**src/rtl/ifmap_pop_sequencer_pkg.sv**
```systemverilog
// ---------------------------------------------------------------------------
// token_engine_pkg
//   Types and defaults shared by the token-engine pop sequencers.
//   lane_state_e     : per-lane pop FSM state
//   NUM_FIFO_DEF     : default number of FIFO lanes per bank
//   CNT_W_DEF        : default width of a lane's pop count
//   load_state()     : state a lane enters when a pop order is loaded
// ---------------------------------------------------------------------------
package token_engine_pkg;

   typedef enum logic [1:0] {
      LANE_IDLE = 2'd0,
      LANE_POP  = 2'd1,
      LANE_DONE = 2'd2
   } lane_state_e;

   localparam int NUM_FIFO_DEF = 32;
   localparam int CNT_W_DEF    = 32;

   // A zero-length order completes at once; anything else starts popping.
   function automatic lane_state_e load_state(input logic count_nonzero);
      lane_state_e result;
      if (count_nonzero) begin
         result = LANE_POP;
      end else begin
         result = LANE_DONE;
      end
      return result;
   endfunction

endpackage

```
**src/rtl/ifmap_pop_sequencer_pop_lane.sv**
```systemverilog
// ---------------------------------------------------------------------------
// pop_lane
//   One FIFO lane of the pop sequencer: loads a pop order, issues one pop per
//   cycle whenever the FIFO is non-empty and the array is not stalled, and
//   reports completion.
// Ports
//   clk, rst       : clock, asynchronous active-high reset
//   need_pop       : load strobe for this lane
//   pop_num        : pop count sampled with need_pop
//   fifo_empty     : FIFO empty flag for this lane
//   stall          : global stall, suppresses pops
//   clear          : synchronous clear back to IDLE (wins over a load)
//   fifo_pop       : pop strobe, combinational from registered state
//   done           : lane is in DONE
//   in_pop         : lane is in POP
//   load_hit_busy  : a load arrived while the lane was still popping
// ---------------------------------------------------------------------------
module pop_lane
   import token_engine_pkg::*;
#(
   parameter int CNT_W = CNT_W_DEF
) (
   input  logic             clk,
   input  logic             rst,
   input  logic             need_pop,
   input  logic [CNT_W-1:0] pop_num,
   input  logic             fifo_empty,
   input  logic             stall,
   input  logic             clear,
   output logic             fifo_pop,
   output logic             done,
   output logic             in_pop,
   output logic             load_hit_busy
);

   localparam logic [CNT_W-1:0] CNT_ZERO = {CNT_W{1'b0}};
   localparam logic [CNT_W-1:0] CNT_ONE  = {{(CNT_W-1){1'b0}}, 1'b1};

   lane_state_e      state;
   lane_state_e      state_next;
   logic [CNT_W-1:0] remaining;
   logic [CNT_W-1:0] remaining_next;

   assign in_pop        = (state == LANE_POP);
   assign done          = (state == LANE_DONE);
   assign fifo_pop      = in_pop & ~fifo_empty & ~stall;
   // A cleared cycle drops the load, so it is not counted as a collision.
   assign load_hit_busy = need_pop & in_pop & ~clear;

   // Lane state and remaining-count registers.
   always_ff @(posedge clk or posedge rst) begin
      if (rst) begin
         state     <= LANE_IDLE;
         remaining <= CNT_ZERO;
      end else begin
         state     <= state_next;
         remaining <= remaining_next;
      end
   end

   // Next-state logic: load, countdown and completion.
   always_comb begin
      state_next     = state;
      remaining_next = remaining;
      if (clear) begin
         state_next     = LANE_IDLE;
         remaining_next = CNT_ZERO;
      end else begin
         case (state)
            LANE_IDLE, LANE_DONE: begin
               if (need_pop) begin
                  state_next     = load_state(pop_num != CNT_ZERO);
                  remaining_next = pop_num;
               end else begin
                  state_next     = state;
                  remaining_next = remaining;
               end
            end
            LANE_POP: begin
               // Loads during POP are ignored; the count only moves on a pop.
               if (fifo_pop && (remaining != CNT_ZERO)) begin
                  remaining_next = remaining - CNT_ONE;
                  if (remaining == CNT_ONE) begin
                     state_next = LANE_DONE;
                  end else begin
                     state_next = LANE_POP;
                  end
               end else begin
                  state_next     = LANE_POP;
                  remaining_next = remaining;
               end
            end
            default: begin
               state_next     = LANE_IDLE;
               remaining_next = CNT_ZERO;
            end
         endcase
      end
   end

endmodule

```
**src/rtl/ifmap_pop_sequencer.sv**
```systemverilog
// ---------------------------------------------------------------------------
// ifmap_pop_sequencer
//   Executes per-FIFO pop orders for one FIFO bank (ifmap or ipsum) on behalf
//   of the token-engine phase controllers.
// Ports
//   clk, rst        : clock, asynchronous active-high reset
//   need_pop_i      : per-lane load strobe
//   pop_num_i       : per-lane pop count, sampled with need_pop_i
//   fifo_empty_i    : per-lane FIFO empty flag
//   stall_i         : global stall, suppresses all pops
//   clear_i         : synchronous clear of all lanes and done bits
//   fifo_pop_o      : per-lane pop strobe
//   done_matrix_o   : per-lane completion level
//   busy_o          : at least one lane is popping
//   err_o           : sticky, a load hit a lane that was still popping
// ---------------------------------------------------------------------------
module ifmap_pop_sequencer
   import token_engine_pkg::*;
#(
   parameter int NUM_FIFO = NUM_FIFO_DEF,
   parameter int CNT_W    = CNT_W_DEF
) (
   input  logic                           clk,
   input  logic                           rst,
   input  logic [NUM_FIFO-1:0]            need_pop_i,
   input  logic [NUM_FIFO-1:0][CNT_W-1:0] pop_num_i,
   input  logic [NUM_FIFO-1:0]            fifo_empty_i,
   input  logic                           stall_i,
   input  logic                           clear_i,
   output logic [NUM_FIFO-1:0]            fifo_pop_o,
   output logic [NUM_FIFO-1:0]            done_matrix_o,
   output logic                           busy_o,
   output logic                           err_o
);

   logic [NUM_FIFO-1:0] lane_in_pop;
   logic [NUM_FIFO-1:0] lane_hit_busy;
   logic                err;

   for (genvar k = 0; k < NUM_FIFO; k++) begin : g_lane
      pop_lane #(
         .CNT_W (CNT_W)
      ) u_lane (
         .clk           (clk),
         .rst           (rst),
         .need_pop      (need_pop_i[k]),
         .pop_num       (pop_num_i[k]),
         .fifo_empty    (fifo_empty_i[k]),
         .stall         (stall_i),
         .clear         (clear_i),
         .fifo_pop      (fifo_pop_o[k]),
         .done          (done_matrix_o[k]),
         .in_pop        (lane_in_pop[k]),
         .load_hit_busy (lane_hit_busy[k])
      );
   end

   assign busy_o = |lane_in_pop;
   assign err_o  = err;

   // Sticky collision flag; only reset clears it, clear_i does not.
   always_ff @(posedge clk or posedge rst) begin
      if (rst) begin
         err <= 1'b0;
      end else if (|lane_hit_busy) begin
         err <= 1'b1;
      end else begin
         err <= err;
      end
   end

endmodule

```
**config.mk**
```make
export PLATFORM = asap7
export DESIGN_NAME = ifmap_pop_sequencer
export DESIGN_NICKNAME = d
export VERILOG_FILES = /design/src/rtl/ifmap_pop_sequencer_pkg.sv /design/src/rtl/ifmap_pop_sequencer_pop_lane.sv /design/src/rtl/ifmap_pop_sequencer.sv
export SDC_FILE = /design/constraint.sdc
export NUM_CORES = 2
export LEC_CHECK = 0
export ABC_CLOCK_PERIOD_IN_PS = 8040
export BUFFER_PORTS_ARGS = -buffer_cell BUFx2_ASAP7_75t_R
export CAP_MARGIN = 20
export CORE_ASPECT_RATIO = 1.2
export CORE_MARGIN = 1
export CORE_UTILIZATION = 40
export CORNER = WC
export CTS_BUF_LIST = BUFx8_ASAP7_75t_R
export CTS_CLUSTER_DIAMETER = 20
export DETAILED_ROUTE_END_ITERATION = 10
export SLEW_MARGIN = 10
export SYNTH_ARGS = -nofsm -noshare
export SYNTH_HDL_FRONTEND = slang
export SYNTH_SLANG_ARGS = --single-unit
```
**constraint.sdc**
```tcl
# times in ps, capacitances in fF
create_clock -name clk -period 8040 [get_ports clk]
set_clock_uncertainty 5 [all_clocks]
set_input_delay 804 -clock clk [delete_from_list [all_inputs] [get_ports clk]]
set_output_delay 804 -clock clk [all_outputs]
set_load 1 [all_outputs]
```
==> impl_metrics.yaml <==
worst_setup_path:
  critical_path.endpoint_type: "output port"
  critPathKind: "in -> out"
  slowest_delay_ps: 84
  rr_endpoint: "g_lane[2].u_lane.remaining[29]"
  crit-reg2reg-launch: "g_lane[2].u_lane.state[0]"
  r2r_slack_ps: 7233
  depth_of_the_most_critical_reg_to_reg_path: 7
  crit_start: "stall_i"
  crit_path_start_kind: "input port"
  cpMaxStageDelayCell: "BUFx5_ASAP7_75t_R"
  crit_fanout: 18
  cp_data_required_time_ps: 7231
  timing.critical_path.cells: "BUFx3 -> BUFx5 -> BUFx2 -> INVx1 -> AND4x1 -> BUFx2"
  crit_path_end: "fifo_pop_o[25]"
  timing.critical_path.mode_cell: "BUFx2_ASAP7_75t_R"
  crit_arrival_ps: 1250
placed_design:
  place_hpwl_um: 29640
  number_of_cells_after_detailed_placement: 10755
  post-place-ws_ps: 5965
  postPlaceCellArea_sq_mm: 0.001261
  placement.io_buffers: 1157
  gp_congestion: 0.6184
clocking:
  htree_num_levels: 4
  clock_network_latency_to_the_later_pin_of_the_worst_skew_pair_ps: 181
  postCtsSetupRepairBufs: 0
  cts_hold_repair.buffers: 0
  cts_inserted_buffers: 155
  clock-root-buffer: "BUFx8_ASAP7_75t_R"
  post_cts_resized: 0
  clk_pin_slew_worst_paths_ps: 21
  cts_tree: "done"
  cts_buffer_depth: 4
  numClockSinks: 1089
sta:
  post_route_setup_slack_ps: 5981
  rsz0062_at_grt: "no"
  slew_headroom_pct: 14.79
  period_needed_ps: 2059
  setup_total_negative_slack_ps: 0
  drv_slew: 0
  hold_viol_final: 0
  period_share_pct: 25.61
  finalSetupViolations: 0
  highest_attainable_clock_frequency_mhz: 485.6
  worstMarginPinSlew_ps: 272.7
global_route:
  global_route.usage.total_pct: 14.29
  grt_pass1_vias: 90288
  grt_start_max_net_pins: 83
  global_route_wire_length_before_repair_um: 55940
  grt.overflow.total: 0
synth:
  postSynth.asyncResetShare_pct: 100.0
  netlist_area_sq_mm: 0.001158
  post_synth_most_frequent_cells: "DFFASRHQNx1_ASAP7_75t_R (1089), INVx1_ASAP7_75t_R (830), AO21x1_ASAP7_75t_R (716)"
  yosys_top_cell_area_share_pct: 35.65
  synth_sequential_area_ratio_pct: 35.65
  ys_warn_count: 1
  yosys.area.top_type: "DFFASRHQNx1_ASAP7_75t_R"
  syn-instance-count: 8558
  prevailing_post_synth_register_cell: "DFFASRHQNx1_ASAP7_75t_R"
  synthMostInstantiatedCell: "DFFASRHQNx1_ASAP7_75t_R"
  synth.lib_cells_used.distinct: 47
  synth.ff_latch_count: 1089
  yosys-top-cells-area: "DFFASRHQNx1_ASAP7_75t_R (36%), AO32x1_ASAP7_75t_R (6.4%), AO22x1_ASAP7_75t_R (6.2%)"
  synth_area_per_cell_sq_um: 0.1353
routing:
  dr_wl_m4_um: 6429
  vias: 105255
  antenna_violating_nets_post_route: 0
  drt_first_pass_iters: 5
  drt-vias-per-instance: 9.547
  wirelength_m2_um: 12660
  drc: 0
  postRouteWirelength_um: 39330
  route.m3.wl_um: 18270
  first_iter_violations: 3107
  wl_per_cell_um: 3.567
die:
  start_util_pct: 40.26
  core_sq_mm: 0.002876
  fp.dieH_um: 60.94
  floorplan.die_area_sq_mm: 0.003115
  ios: 1158
  rows: 217
  chipWidth_um: 51.11
power:
  ir_drop_uv: 187.9
  p_leak_nw: 12270
  power_per_cell_area_mw_per_mm2: 365.7
  power.total_w: 0.0004755
worst_hold_path:
  hold_class: "reg -> reg"
finish:
  area_delta_synth_final_pct: 12.30
  layout_cells_excl_fill: 11025
  n_antenna_cell: 0
  final_net_count: 11463
  fin_area_sq_mm: 0.001300
  layout-drive-gt1-share_pct: 23.65
run_status:
  status: "completed"
flow_run:
  total_of_max_cap_violations: 0
-- stage by stage --
| step | hold slack (ps) | utilization (%) |
|---|---|---|
| global placement | 79.24 | 43.85 |
| detailed placement | 77.92 | 43.85 |
| floorplan | 74.75 | - |
| global route | 83.07 | 45.21 |
| CTS | 79.03 | 45.20 |
| finish | 79.26 | 45.21 |
-- worst min path at each step --
stage	start	endpoint	slack [ps]	cells past startpoint
2_1_floorplan	g_lane[28].u_lane.remaining[19]	g_lane[28].u_lane.remaining[19]	75	1
3_3_place_gp	g_lane[3].u_lane.remaining[7]	g_lane[3].u_lane.remaining[7]	79	1
3_5_place_dp	g_lane[3].u_lane.remaining[7]	g_lane[3].u_lane.remaining[7]	78	1
4_1_cts	g_lane[3].u_lane.remaining[7]	g_lane[3].u_lane.remaining[7]	79	1
5_1_grt	g_lane[3].u_lane.remaining[7]	g_lane[3].u_lane.remaining[7]	83	1
6_report	g_lane[3].u_lane.remaining[7]	g_lane[3].u_lane.remaining[7]	79	1
-- worst max-delay path: cells and delay by family --
| family | cells | cell delay [ps] |
|---|---|---|
| buf+inv | 5 | 336 |
| simple gates | 1 | 80 |
-- kinds of logic (layout without fill, tap and decap cells) --
group | after synthesis | in the layout | synth area share (%)
compound gates | 3141 | 3141 | 31.51
simple gates | 2519 | 2519 | 21.29
flops | 1089 | 1089 | 35.65
buf+inv | 1541 | 2377 | 7.843
other cells | 1 | 1089 | 0.003778
xor+xnor | 267 | 267 | 3.698
-- per-layer routing --
layer / vias up / global-route usage [%] / share of wire (%)
M1: 35715 / - / -
M2: 58650 / 31.75 / 32
M4: 1299 / 6.671 / 16
M5: 38 / 4.166 / 4.8
M3: 9551 / 27.80 / 46
M6: 2 / 0.09648 / 0.15
M7: - / 0.03534 / 0.028
-- final cells by class --
class	instances	area, sq um
Clock buffer	200	34.99
Clock inverter	68	3.849
Fill cell	14837	1576
Inverter	832	36.52
Multi-Input combinational cell	5927	654.2
Sequential cell	1089	412.8
Tap cell	543	15.83
Tie cell	1089	47.63
Timing Repair Buffer	1277	94.38
-- flip-flops by register name, indices dropped and copies added (netlist names) --
register and count:
g_lane.u_lane.remaining 1024, err_o 1, g_lane.u_lane.state 64
-- layout by cell type (no fill, tap or decap), drive strengths merged --
cell type / instances
AND2: 356
AND3: 568
AND4: 657
AND5: 209
AO21: 719
AO22: 573
AO221: 56
AO222: 1
AO31: 12
AO32: 638
AOI21: 322
AOI211: 29
AOI22: 111
AOI221: 7
BUF: 1477
CKINVDC: 1
DFFASRHQN: 1089
INV: 899
NAND2: 143
NAND3: 21
NOR2: 55
NOR3: 6
OA21: 183
OA211: 42
OA22: 2
OA31: 3
OAI21: 295
OAI22: 148
OR2: 50
OR3: 96
OR4: 234
OR5: 124
TIEHI: 1089
XNOR2: 263
XOR2: 4
-- report_power, final --
part	leakage [nW]	switching [W]	total, W	internal, W
Combinational	9340	0.000105	0.000203	0.0000884
Sequential	2230	0.0000307	0.000154	0.000121
Clock	700	0.0000505	0.000118	0.0000672
(Power assumes the default switching activity.)
